[config.mk]
export PLATFORM = ihp-sg13g2
export DESIGN_NAME = rat_intr_ctrl
export DESIGN_NICKNAME = d
export VERILOG_FILES = /design/src/rtl/rat_intr_pkg.sv /design/src/rtl/rat_prio_enc.sv /design/src/rtl/rat_intr_ctrl.sv
export SDC_FILE = /design/constraint.sdc
export NUM_CORES = 1
export LEC_CHECK = 0
export BUFFER_PORTS_ARGS = -buffer_cell sg13g2_buf_2
export CAP_MARGIN = 20
export CORE_MARGIN = 30
export CORE_UTILIZATION = 57
export CTS_BUF_LIST = sg13g2_buf_8
export CTS_CLUSTER_SIZE = 5
export DETAILED_ROUTE_END_ITERATION = 16
export MAX_ROUTING_LAYER = Metal4
export PLACE_DENSITY = 0.84
export SYNTH_ARGS = -nofsm -noshare
export SYNTH_HDL_FRONTEND = slang
export SYNTH_SLANG_ARGS = --single-unit
[constraint.sdc]
create_clock -name CLK -period 1.6 [get_ports CLK]
set_clock_uncertainty 0.05 [all_clocks]
set_input_delay 0.48 -clock CLK [delete_from_list [all_inputs] [get_ports CLK]]
set_output_delay 0.48 -clock CLK [all_outputs]
set_load 0.1 [all_outputs]
[src/rtl/rat_intr_pkg.sv]
// Shared types and default constants for the RAT MCU interrupt controller.
package rat_intr_pkg;

  // Largest number of sources the 3-bit ID field can name.
  localparam int MAX_SRC = 8;

  // Default IN/OUT port addresses used by the ISR.
  localparam logic [7:0] DEF_MASK_PORT = 8'hE0;
  localparam logic [7:0] DEF_ACK_PORT  = 8'hE1;
  localparam logic [7:0] DEF_STAT_PORT = 8'hE2;

  // Default quiet time on INTR_OUT after acknowledge or withdraw.
  localparam int DEF_GAP_CYCLES = 2;

  // Controller FSM states.
  typedef enum logic [1:0] {
    ST_IDLE   = 2'd0,
    ST_ASSERT = 2'd1,
    ST_GAP    = 2'd2
  } state_e;

endpackage

[src/rtl/rat_prio_enc.sv]
// Fixed-priority encoder: lowest set bit of req wins.
module rat_prio_enc #(
  parameter int N = 8
) (
  input  logic [N-1:0] req,
  output logic [2:0]   idx,
  output logic         valid
);

  // Scan from the top down so the lowest set index is the last one written.
  always_comb begin
    idx   = '0;
    valid = 1'b0;
    for (int i = N - 1; i >= 0; i--) begin
      if (req[i]) begin
        idx   = 3'(i);
        valid = 1'b1;
      end
    end
  end

endmodule

[src/rtl/rat_intr_ctrl.sv]
// Multi-source interrupt controller for the RAT MCU: edge-detects up to
// eight request lines, keeps them pending until software acknowledges,
// masks and priority-resolves them onto the single INTR_OUT line, and
// exposes mask / in-service ID / pending through the MCU port space.
//
// OUT handshake: a write is taken on any CLK edge where IO_STRB=1, with
// PORT_ID selecting the register and OUT_PORT carrying data; there is no
// back-pressure. Reads are purely combinational on PORT_ID and have no
// side effects.
module rat_intr_ctrl
  import rat_intr_pkg::*;
#(
  parameter int         N_SRC      = 8,
  parameter logic [7:0] MASK_PORT  = DEF_MASK_PORT,
  parameter logic [7:0] ACK_PORT   = DEF_ACK_PORT,
  parameter logic [7:0] STAT_PORT  = DEF_STAT_PORT,
  parameter int         GAP_CYCLES = DEF_GAP_CYCLES
) (
  input  logic             CLK,
  input  logic             RESET,
  input  logic [N_SRC-1:0] IRQ_SRC,
  input  logic [7:0]       PORT_ID,
  input  logic [7:0]       OUT_PORT,
  input  logic             IO_STRB,
  output logic             INTR_OUT,
  output logic [7:0]       RD_DATA,
  output logic             RD_HIT,
  output state_e           STATE_DBG
);

  localparam logic [3:0] GAP_LOAD = 4'(GAP_CYCLES - 1);

  logic [N_SRC-1:0] prev_q, prev_d;
  logic [N_SRC-1:0] pend_q, pend_d;
  logic [N_SRC-1:0] mask_q, mask_d;
  logic [2:0]       id_q, id_d;
  state_e           state_q, state_d;
  logic [3:0]       gap_q, gap_d;
  logic             intr_q, intr_d;

  logic [N_SRC-1:0] irq_rise;
  logic [N_SRC-1:0] ack_clr;
  logic [N_SRC-1:0] active;
  logic             wr_mask;
  logic             wr_ack;
  logic             ack_ok;
  logic             ack_hits_id;
  logic             withdraw;
  logic [2:0]       enc_idx;
  logic             enc_valid;
  logic [7:0]       mask_ext;
  logic [7:0]       pend_ext;

  // Write decode, edge detect and pending/mask next values.
  always_comb begin
    wr_mask     = IO_STRB && (PORT_ID == MASK_PORT);
    wr_ack      = IO_STRB && (PORT_ID == ACK_PORT);
    // Out-of-range IDs and junk in the upper bits are silently dropped.
    ack_ok      = wr_ack && (OUT_PORT[7:3] == 5'd0) &&
                  (int'(OUT_PORT[2:0]) < N_SRC);
    ack_clr     = '0;
    if (ack_ok) begin
      ack_clr[OUT_PORT[2:0]] = 1'b1;
    end
    irq_rise    = IRQ_SRC & ~prev_q;
    prev_d      = IRQ_SRC;
    // A new edge beats a same-cycle acknowledge of that bit.
    pend_d      = (pend_q & ~ack_clr) | irq_rise;
    mask_d      = wr_mask ? OUT_PORT[N_SRC-1:0] : mask_q;
    active      = pend_q & mask_q;
    ack_hits_id = ack_ok && (OUT_PORT[2:0] == id_q);
    withdraw    = wr_mask && !OUT_PORT[id_q];
  end

  rat_prio_enc #(
    .N (N_SRC)
  ) u_prio (
    .req   (active),
    .idx   (enc_idx),
    .valid (enc_valid)
  );

  // State register plus all controller flops; reset is synchronous.
  always_ff @(posedge CLK) begin
    if (RESET) begin
      // Loading prev from the live lines hides levels already high at release.
      prev_q  <= IRQ_SRC;
      pend_q  <= '0;
      mask_q  <= '0;
      id_q    <= '0;
      state_q <= ST_IDLE;
      gap_q   <= '0;
      intr_q  <= 1'b0;
    end else begin
      prev_q  <= prev_d;
      pend_q  <= pend_d;
      mask_q  <= mask_d;
      id_q    <= id_d;
      state_q <= state_d;
      gap_q   <= gap_d;
      intr_q  <= intr_d;
    end
  end

  // Next-state logic: latch the winner in IDLE, hold it through ASSERT
  // (no preemption), then sit out the quiet gap.
  always_comb begin
    state_d = state_q;
    id_d    = id_q;
    gap_d   = gap_q;
    unique case (state_q)
      ST_IDLE: begin
        if (enc_valid) begin
          id_d    = enc_idx;
          state_d = ST_ASSERT;
        end
      end
      ST_ASSERT: begin
        if (ack_hits_id || withdraw) begin
          state_d = ST_GAP;
          gap_d   = GAP_LOAD;
        end
      end
      ST_GAP: begin
        if (gap_q == 4'd0) begin
          state_d = ST_IDLE;
        end else begin
          gap_d = gap_q - 4'd1;
        end
      end
      default: begin
        state_d = ST_IDLE;
      end
    endcase
  end

  // Output logic: INTR_OUT is a flop that mirrors the ASSERT state.
  always_comb begin
    intr_d = (state_d == ST_ASSERT);
  end

  // Combinational read mux for the IN_PORT path.
  always_comb begin
    mask_ext              = '0;
    mask_ext[N_SRC-1:0]   = mask_q;
    pend_ext              = '0;
    pend_ext[N_SRC-1:0]   = pend_q;
    RD_HIT                = 1'b0;
    RD_DATA               = 8'h00;
    if (PORT_ID == MASK_PORT) begin
      RD_HIT  = 1'b1;
      RD_DATA = mask_ext;
    end else if (PORT_ID == ACK_PORT) begin
      RD_HIT  = 1'b1;
      RD_DATA = {(state_q == ST_ASSERT), 4'b0000, id_q};
    end else if (PORT_ID == STAT_PORT) begin
      RD_HIT  = 1'b1;
      RD_DATA = pend_ext;
    end
  end

  assign INTR_OUT  = intr_q;
  assign STATE_DBG = state_q;

endmodule

# Word level (Yosys, flattened, before mapping)

Index checks and enable logic that the tools add are counted.

Bitwise gates (word level): 6
Equality and inequality tests: 9
Reduce and logical (&&, ||, !) cells: 14
Mux-type cells: 34
Add/subtract/negate cells: 1
Magnitude comparators: 3

Operators by type and width:

| operator              | count |
|---|---|
| $mux W8               | 4 |
| $and A8 B8 Y8         | 3 |
| $eq A8 B8 Y1 const B  | 3 |
| $mux W3               | 8 |
| $not A8 Y8            | 2 |
| $mux W1               | 13 |
| $lt A3 B4 Y1 const B  | 2 |
| $mux W4               | 2 |
| $or A8 B8 Y8          | 1 |
| $pmux W4 S2           | 1 |
| $logic_and A1 B1 Y1   | 6 |
| $mux W2               | 3 |
| $pmux W2 S3           | 1 |
| $logic_not A5 Y1      | 1 |
| $eq A2 B1 Y1 const B  | 2 |
| $logic_not A4 Y1      | 1 |
| $ne A2 B2 Y1 const B  | 2 |
| $sub A4 B1 Y4 const B | 1 |
| $bmux W1 S3           | 1 |
| $demux W1 S3          | 1 |
| $eq A3 B3 Y1          | 1 |
| $ge A3 B1 Y1 const B  | 1 |
| $reduce_and A3 Y1     | 1 |
| $eq A2 B2 Y1 const B  | 1 |
| 5 further kinds       | 5 |

Flip-flop bits (word level): 34
Output and inout port bits: 12

# Logic depth before layout (Yosys ltp)

Gate-level depths: netlist (run 1).

Depth in word-level cells: 12
Mapped depth: 6
Gate-level depth less buffers: 5

# Modules after synthesis

From an unflattened synthesis (run 1), not the netlist that was laid out.

Cell total of the unflattened synthesis: 216
Area total of the unflattened synthesis: 3398.1 µm²

By module, submodules not included:

| module        | seq. area each (µm²) | instances | cells an instance | area each (µm²) |
|---|---|---|---|---|
| rat_intr_ctrl | 1616.6               | 1         | 200               | 3243.9 |
| rat_prio_enc  | 0.0                  | 1         | 16                | 154.2 |

# Least setup slack after synthesis (run 1)

Ideal clock, no wire load.

Kind: input -> output
Start: input port PORT_ID[1]
End: output port RD_DATA[2]
Data required time: 1070 ps
Arrival: 1523 ps
Buffers on the path: 2
Slack: -453 ps
Stages on the path: 5
Path through: buf_4 > buf_1 > mux2_1 > a22oi_1 > nor2_1

Cells in the longest elaborated chain, start to end: 4

RTL lines:

| what         | RTL line             | RTL |
|---|---|---|
| from (decl)  | rat_intr_ctrl.sv:22  | `input logic [7:0] PORT_ID,` |
| $eq A8 B8 Y1 | rat_intr_ctrl.sv:156 | `end else if (PORT_ID == STAT_PORT) begin` |
| $mux W8      | rat_intr_ctrl.sv:156 |  |
| $mux W8      | rat_intr_ctrl.sv:153 | `end else if (PORT_ID == ACK_PORT) begin` |
| $mux W8 *    | rat_intr_ctrl.sv:150 | `if (PORT_ID == MASK_PORT) begin` |
| to (decl)    | rat_intr_ctrl.sv:26  | `output logic [7:0] RD_DATA,` |

Mark *: on every way between the ends. The rest lies on a longest branch, timed or not.

# Final worst setup path (run 1)

Start: input port PORT_ID[7]
End: output port RD_DATA[5]

Same word-level chain as after synthesis.

==> results.yml, run 1 <==
outcome:
  status: "complete, but fails checks"
  violations: "negative setup slack"
routing:
  drc: 0
  first_iter_violations: 65
  ant_nets: 0
  vias: 1663
  routed_via_density: 5.71
  routed_wl_microns: 7420
  wire_per_inst_microns: 25.5
  drtPass1Iterations: 4
floorplanning:
  die_x_microns: 136
  pin_count: 39
  core_area_sq_um: 5700
  fp.dieH_microns: 136
  dieArea_sq_um: 18500
  fp-row-count: 20
  start_util_pct: 57.5
  tap_cells: 0
min_path:
  worstHoldStart: "prev_q[0]"
  min_path_type: "reg2reg"
  min_path_cells: 2
power_and_ir_drop:
  clockPowerShare_pct: 33.9
  p_int_uw: 1640
  ir_drop_uv: 6090
  p_sw_share_pct: 16.0
  power_frac_comb_pct: 6.8
  p_leak_uw: 0.105
  p_per_area_nw_per_um2: 410
  power.total_uw: 1950
  pwr-share-seq_pct: 59.3
  p_switching_uw: 313
finish:
  fill_cells: 208
  seq_area_sq_um: 1620
  final_util_pct: 83.5
  nNetsFinal: 313
  diodes: 0
  final_cells: 291
  drive_gt1_share_pct: 23.7
  multi_input_area_sq_um: 1600
  area_growth_pct: 45.1
global_routing:
  grt_max_degree: 9
  grt_remaining_overflow: 0
  grtUsageTotal_pct: 7.85
  antenna_found_initial: 0
  grt_pass1_vias: 1701
  grt_pass1_wl_microns: 11200
synthesis:
  netlist_area_sq_um: 3280
  synth-main-ff-cell: "dfrbpq_1"
  ys_seq_area_share_pct: 49.3
  yosys_warnings: 1
  ys_types: 30
  synth_seq_cells: 33
  post_synth.cell_area_avg_sq_um: 17.0
  netlist_instances: 193
setup_path:
  startpoint_type: "primary input"
  worstPathRequired_ns: 1.07
  crit_type: "in2out"
  crit_path_end_kind: "primary output"
  reg2regPathDepth: 6
  crit_fanout: 5
  critPathArrivalTime_ns: 1.08
  cp-startpoint: "PORT_ID[7]"
  r2r_start: "id_q[0]"
clock_network:
  cts_root_buf: "buf_8"
  cts.sinks: 33
  clock_latency_ns: 0.17
  clkTransAtPathRegs_ns: 0.02
  htreeDepth: 3
  postCtsHoldBufs: 0
  cts_buffers: 9
  cts_tree: "built"
  cts_buffer_depth: 2
timing:
  fin_ws_ns: -0.0131
  worst_pin_slew_ns: 0.232
  rsz0062_at_grt: "yes"
  fmax_mhz: 620
  period_share_pct: 101
  report.final.setup_viol: 2
  drv_fanout: 0
  slew_headroom_pct: 90.7
  hold_viol_final: 0
  period_needed_ns: 1.61
  report.final.slew_viol_count: 0
placed_design:
  port_buffers: 38
  dpl.cell_count: 275
  place_hpwl_microns: 5970
  post-place-ws_ns: -0.0720
  place_congestion: 0.646
flow_run:
  drv_cap: 0
[per-stage QoR]
stage / instance area (sq um) / setup TNS [ns] / hold WS [ns]
floorplan: 3550 / -1.86 / 0.245
global placement: 4330 / -0.254 / 0.247
detailed placement: 4330 / -0.549 / 0.260
CTS: 4690 / -0.0855 / 0.266
global route: 4760 / -0.328 / 0.291
finish: 4760 / -0.0148 / 0.267
[layer usage]
layer / routed length, microns / vias to the layer above / GRT usage [%]
Metal1: - / 868 / -
Metal2: 4250 / 754 / 15.3
Metal3: 3000 / 41 / 8.13
Metal4: 175 / 0 / 0
Metal5: 0 / - / -
[flip-flops by register name (all words and copies together) (netlist names)]
signal	cells
STATE_DBG	2
gap_q	4
id_q	3
mask_ext	8
pend_ext	8
prev_q	8
[synthesized netlist by cell type (2+ instances only)]
library cell	instances	area (sq um)
inv_1	5	27.2
buf_1	5	36.3
buf_4	2	29.0
nand2b_1	14	127
nand3_1	8	72.6
nor3_1	3	27.2
mux4_1	2	76.2
dfrbpq_1	33	1620
a22oi_1	7	75.9
a21oi_1	20	181
nor4_1	2	21.8
or3_1	2	25.4
nor2_1	12	87.1
and2_1	12	109
nor2b_1	11	99.8
a221oi_1	3	43.5
o21ai_1	14	127
nand3b_1	3	38.1
mux2_1	13	236
nand2_1	10	72.6
xor2_1	3	43.5
[repair_timing]
action / 4_1_cts / 5_1_grt
setup buffers: 1 / 0
gates resized for setup: 11 / 5
endpoints found under the setup margin: 8 / 9
pin swaps: 10 / 6
[logic make-up (layout without fill, tap and decap cells)]
logic type             count (synthesis)  in the layout  share of synthesized area (%)
AND/OR/NAND/NOR                       84             84                           23.4
AO/OA/AOI/OAI                         45             45                           13.4
flip-flops                            33             33                           49.3
multiplexers                          15             15                           9.52
buffers and inverters                 12             78                           2.82
XOR/XNOR                               3              3                           1.33
other                                  1             33                          0.221
[power groups by stage]
stage               combinational (uW)  clock, uW  sequential, uW
floorplan                         61.7          0            1160
global placement                   105          0            1170
detailed placement                 110          0            1170
CTS                                122        670            1160
global route                       144        699            1160
finish                             133        662            1160
[layout make-up]
cell class	count	share of cell area, %
Tie cell	33	5.03
Clock inverter	7	0.801
Timing Repair Buffer	57	21.4
Inverter	5	0.610
Sequential cell	33	34.0
Clock buffer	9	4.46
Multi-Input combinational cell	147	33.7
[worst max-delay path, stage by stage]
cell and delay [ns]:
buf_2 0.05, and2_2 0.10, nand4_1 0.11, buf_4 0.12
nor2_2 0.10, buf_16 0.11
[placed cells by master (no fill, tap or decap), types with 2 or more instances in the layout]
master,Yosys,final
inv_1,5,11
nor2_1,12,4
mux4_1,2,2
or3_1,2,2
mux2_1,13,13
a21oi_1,20,19
nand3b_1,3,3
buf_1,5,11
nor2b_1,11,10
buf_8,0,11
nand3_1,8,8
tiehi,1,33
nand2b_1,14,14
buf_4,2,4
xor2_1,3,3
nor2_2,1,9
nor4_1,2,2
buf_16,0,13
a22oi_1,7,7
dfrbpq_1,33,33
a221oi_1,3,3
nor3_1,3,3
nor2b_2,1,2
and2_1,12,11
nand2_1,10,10
o21ai_1,14,14
buf_2,0,27
[path summary, 6_finish.rpt]
| check | to | slack [ns] |
|---|---|---|
| hold / removal | pend_ext[0] | 0.27 |
| setup / recovery | RD_DATA[5] | -0.01 |
| setup reg to reg | STATE_DBG[1] | 0.28 |
| hold reg to reg | pend_ext[0] | 0.27 |
No activity file was read; power rests on OpenSTA's default activity.
==> inputs of run 2 (changes only) <==
--- a/config.mk
+++ b/config.mk
@@ -8,12 +8,12 @@
 export BUFFER_PORTS_ARGS = -buffer_cell sg13g2_buf_2
 export CAP_MARGIN = 20
 export CORE_MARGIN = 30
-export CORE_UTILIZATION = 57
+export CORE_UTILIZATION = 51
 export CTS_BUF_LIST = sg13g2_buf_8
 export CTS_CLUSTER_SIZE = 5
 export DETAILED_ROUTE_END_ITERATION = 16
 export MAX_ROUTING_LAYER = Metal4
-export PLACE_DENSITY = 0.84
+export PLACE_DENSITY = 0.79
 export SYNTH_ARGS = -nofsm -noshare
 export SYNTH_HDL_FRONTEND = slang
 export SYNTH_SLANG_ARGS = --single-unit
==> constraint.sdc (replaced) <==
create_clock -name CLK -period 1.46 [get_ports CLK]
set_clock_uncertainty 0.05 [all_clocks]
set_input_delay 0.438 -clock CLK [delete_from_list [all_inputs] [get_ports CLK]]
set_output_delay 0.438 -clock CLK [all_outputs]
set_load 0.1 [all_outputs]
==> run 2 against run 1 <==
The flow still finishes with violations (negative setup slack); clock-buffer cell count stayed put; sequential power is 9% higher; cell count is 3.4% higher; hold slack worse by 0.0053 ns; sequential share of layout area is 0.40 points lower; routed wire length is 3.1% lower; non-clock buffer count is 10 higher; critical path depth stayed put; clock power is 10% higher.
==> results.yml, run 2 (synthesis results as in run 1) <==
timing:
  slew_headroom_pct: 91.0
  worst_pin_slew_ns: 0.225
  fin_ws_ns: -0.102
  period_needed_ns: 1.56
  fin_tns_setup_ns: -0.669
  rsz0062_at_grt: "yes"
  report.final.slew_viol_count: 0
  hold_viol_final: 0
  drv_fanout: 0
  report.final.setup_viol: 9
  period_share_pct: 107
  fmax_mhz: 640
clock_network:
  cts_buffer_depth: 2
  cts_tree: "built"
  htreeDepth: 3
  cts_buffers: 9
  postCtsHoldBufs: 0
  cts_root_buf: "buf_8"
  clock_latency_ns: 0.17
  cts.sinks: 33
  clkTransAtPathRegs_ns: 0.03
setup_path:
  crit_fanout: 5
  worstPathRequired_ns: 0.97
  r2r_setup_slack_ns: 0.19
  critPathArrivalTime_ns: 1.07
  crit_path_end_kind: "primary output"
  startpoint_type: "primary input"
  crit_type: "in2out"
floorplanning:
  start_util_pct: 51.8
  fp.dieH_microns: 140
  core_area_sq_um: 6330
  pin_count: 39
  tap_cells: 0
  die_x_microns: 140
  fp-row-count: 21
  dieArea_sq_um: 19700
power_and_ir_drop:
  ir_drop_uv: 3920
  p_leak_uw: 0.138
  p_per_area_nw_per_um2: 444
  power.total_uw: 2140
finish:
  drive_gt1_share_pct: 22.6
  nNetsFinal: 323
  layout_common_cells: "dfrbpq_1, tiehi, buf_2"
  final_util_pct: 76.1
  postLayoutCellArea_sq_um: 4810
  area_growth_pct: 46.8
  diodes: 0
routing:
  metal4_length_microns: 150
  drtPass1Iterations: 4
  drc: 0
  wl_metal3_microns: 3200
  wl_metal2_microns: 3840
  routed_via_density: 5.47
  ant_nets: 0
  first_iter_violations: 77
  routed_wl_microns: 7190
  vias: 1645
  wire_per_inst_microns: 23.9
global_routing:
  grt_pass1_wl_microns: 10800
  grt_max_degree: 9
  antenna_found_initial: 0
  grtUsageTotal_pct: 7.01
  grt_remaining_overflow: 0
  grt_pass1_vias: 1684
placed_design:
  postPlaceCellArea_sq_um: 4390
  place_congestion: 0.647
  place_hpwl_microns: 5720
  port_buffers: 38
flow_run:
  drv_cap: 0
outcome:
  status: "complete, but fails checks"
  violations: "negative setup slack"
min_path:
  min_path_type: "reg2reg"
run 2: area by class of cell:
type,instances,area [sq um]
clock inverter,7,38.1
inverter,5,27.2
clock buffer,9,212
fill,267,1510
tie,33,240
multi-input combinational,147,1600
sequential,33,1620
timing repair buffer,67,1080
run 2: worst paths after layout:
path,startpoint,end,cells after the start
max,PORT_ID[2],RD_DATA[5],6
min,prev_q[0],pend_ext[0],2
max reg2reg,id_q[0],gap_q[0],5
min reg2reg,prev_q[0],pend_ext[0],2
run 2: critical path: stages:
cell and delay (ns):
buf_2 0.06, nor2_2 0.08, nand4_1 0.15, buf_4 0.13
nor2_2 0.10, buf_16 0.11
run 2: metrics by stage:
| step | hold slack [ns] | worst slack, ns | instances |
|---|---|---|---|
| after global routing | 0.276 | -0.144 | 301 |
| after global placement | 0.250 | -0.151 | 280 |
| after floorplan | 0.245 | -0.307 | 225 |
| after detailed placement | 0.257 | -0.146 | 280 |
| final | 0.262 | -0.102 | 301 |
| after CTS | 0.264 | -0.0856 | 299 |
run 2: metal layers:
layer / up-vias / share of wire, % / GRT usage, %
Metal1: 891 / - / -
Metal2: 721 / 53 / 12.4
Metal3: 33 / 44 / 8.21
Metal4: 0 / 2.1 / 0.0466
Metal5: - / 0 / -
run 2: power by group:
part	internal [uW]	total, uW	switching, uW
sequential	1250	1270	15.2
clock	466	728	262
combinational	77.3	143	65.9
run 2: repair_timing:
| action | 4_1_cts | 5_1_grt |
|---|---|---|
| gates resized for setup | 7 | 4 |
| setup buffers | 3 | 2 |
| pin swaps | 11 | 4 |
| endpoints found under the setup margin | 9 | 10 |
==> inputs of run 3 (changes only) <==
--- a/config.mk
+++ b/config.mk
@@ -8,12 +8,12 @@
 export BUFFER_PORTS_ARGS = -buffer_cell sg13g2_buf_2
 export CAP_MARGIN = 20
 export CORE_MARGIN = 30
-export CORE_UTILIZATION = 51
+export CORE_UTILIZATION = 57
 export CTS_BUF_LIST = sg13g2_buf_8
 export CTS_CLUSTER_SIZE = 5
 export DETAILED_ROUTE_END_ITERATION = 16
 export MAX_ROUTING_LAYER = Metal4
-export PLACE_DENSITY = 0.79
+export PLACE_DENSITY = 0.84
 export SYNTH_ARGS = -nofsm -noshare
 export SYNTH_HDL_FRONTEND = slang
 export SYNTH_SLANG_ARGS = --single-unit
==> constraint.sdc (replaced) <==
create_clock -name CLK -period 1.75 [get_ports CLK]
set_clock_uncertainty 0.05 [all_clocks]
set_input_delay 0.525 -clock CLK [delete_from_list [all_inputs] [get_ports CLK]]
set_output_delay 0.525 -clock CLK [all_outputs]
set_load 0.1 [all_outputs]
==> run 3 against run 2 <==
The flow now finishes without violations; final area down 4.4%; sequential power shrank 17%; combinational power decreased by 24%; die area down 6.1%; critical path depth rose by 1; flip-flop and latch count is the same; power fell by 17%; via count decreased by 2.5%; highest routed layer unchanged.
==> results.yml, run 3 (synthesis results as in run 1) <==
setup_path:
  worstPathRequired_ns: 1.17
  startpoint_type: "primary input"
  crit_path_end_kind: "primary output"
  r2r_start: "id_q[0]"
  reg2reg_to: "gap_q[0]"
  cp-startpoint: "PORT_ID[7]"
  critPathArrivalTime_ns: 1.17
  crit_fanout: 3
  crit_type: "in2out"
  critPathCapture: "RD_HIT"
  r2r_setup_slack_ns: 0.38
  reg2regPathDepth: 5
routing:
  ant_nets: 0
  drtPass1Iterations: 4
  routed_via_density: 5.61
  drc: 0
  routed_wl_microns: 7050
  wire_per_inst_microns: 24.6
  first_iter_violations: 60
  vias: 1604
global_routing:
  grtUsageTotal_pct: 7.32
  grt_remaining_overflow: 0
  grt_max_degree: 9
  antenna_found_initial: 0
  grt_pass1_vias: 1618
  grt_pass1_wl_microns: 10400
placed_design:
  place_congestion: 0.631
  place_hpwl_microns: 5580
  post-place-ws_ns: -0.0237
  port_buffers: 38
  dpl.cell_count: 267
timing:
  drv_fanout: 0
  rsz0062_at_grt: "yes"
  fin_ws_ns: 0.00244
  hold_viol_final: 0
  worst_pin_slew_ns: 0.224
  period_needed_ns: 1.75
  period_share_pct: 99.9
  slew_headroom_pct: 91.1
  report.final.setup_viol: 0
  fmax_mhz: 572
  report.final.slew_viol_count: 0
clock_network:
  cts_root_buf: "buf_8"
  htreeDepth: 3
  clock_latency_ns: 0.17
  cts_tree: "built"
  clkTransAtPathRegs_ns: 0.02
  cts.sinks: 33
  postCtsHoldBufs: 0
  cts_buffers: 9
  cts_buffer_depth: 2
min_path:
  min_path_type: "reg2reg"
finish:
  final_cells: 286
  drive_gt1_share_pct: 22.4
  diodes: 0
  layout_common_cells: "dfrbpq_1, tiehi, buf_2"
  fill_cells: 219
  nNetsFinal: 308
  area_growth_pct: 40.3
floorplanning:
  core_area_sq_um: 5700
  fp-row-count: 20
  dieArea_sq_um: 18500
  tap_cells: 0
  fp.dieH_microns: 136
  die_x_microns: 136
  pin_count: 39
  start_util_pct: 57.5
flow_run:
  drv_cap: 0
outcome:
  status: "finished, final reports clean"
power_and_ir_drop:
  p_per_area_nw_per_um2: 385
  ir_drop_uv: 3290
  p_leak_uw: 0.112
run 3: how the worst min path moves through the flow:
stage / end / depth (start not counted) / start
2_1_floorplan: pend_ext[0] / 2 / prev_q[0]
3_3_place_gp: pend_ext[2] / 2 / prev_q[2]
3_5_place_dp: pend_ext[6] / 2 / prev_q[6]
4_1_cts: pend_ext[3] / 2 / prev_q[3]
5_1_grt: pend_ext[2] / 2 / prev_q[2]
6_report: pend_ext[2] / 2 / prev_q[2]
run 3: metrics by stage:
| stage | total power [uW] | cell area [sq um] | TNS (ns) | hold slack [ns] | utilization, % |
|---|---|---|---|---|---|
| 6_report | 1770 | 4600 | 0 | 0.264 | 80.7 |
| 5_1_grt | 1820 | 4600 | -0.142 | 0.287 | 80.7 |
| 4_1_cts | 1770 | 4530 | -0.00292 | 0.263 | 79.5 |
| 3_5_place_dp | 1160 | 4260 | -0.0443 | 0.254 | 74.7 |
| 3_3_place_gp | 1160 | 4260 | 0 | 0.250 | 74.7 |
| 2_1_floorplan | 1120 | 3550 | -1.32 | 0.245 | - |
run 3: cell type report:
type                            count  area [sq um]  area share [%]
Sequential cell                    33          1620            35.1
Multi-Input combinational cell    147          1600            34.8
Timing Repair Buffer               52           864            18.8
Tie cell                           33           240            5.21
Clock buffer                        9           212            4.62
Clock inverter                      7          38.1           0.828
Inverter                            5          27.2           0.592
run 3: report_power, final:
part | internal [uW] | switching (uW)
Clock | 389 | 218
Combinational | 54.0 | 53.6
Sequential | 1040 | 13.0
Total | 1490 | 285
run 3: metal layers:
metal	wire length (microns)	vias up	share of wire, %	GRT usage [%]
Metal1	-	855	-	-
Metal2	3900	713	55	13.6
Metal3	3000	36	42	8.05
Metal4	149	0	2.1	0.102
Metal5	0	-	0	-
run 3: worst max-delay path, stage by stage:
cell     delay [ns]
buf_8          0.05
and2_2         0.10
nand3_1        0.11
buf_1          0.10
buf_1          0.07
a21oi_2        0.10
buf_16         0.11
run 3: what timing repair did:
action	in CTS	in global routing
gates cloned	0	0
endpoints found under the setup margin	4	8
resized for setup	2	6
pin swaps	3	7
setup buffers	2	1
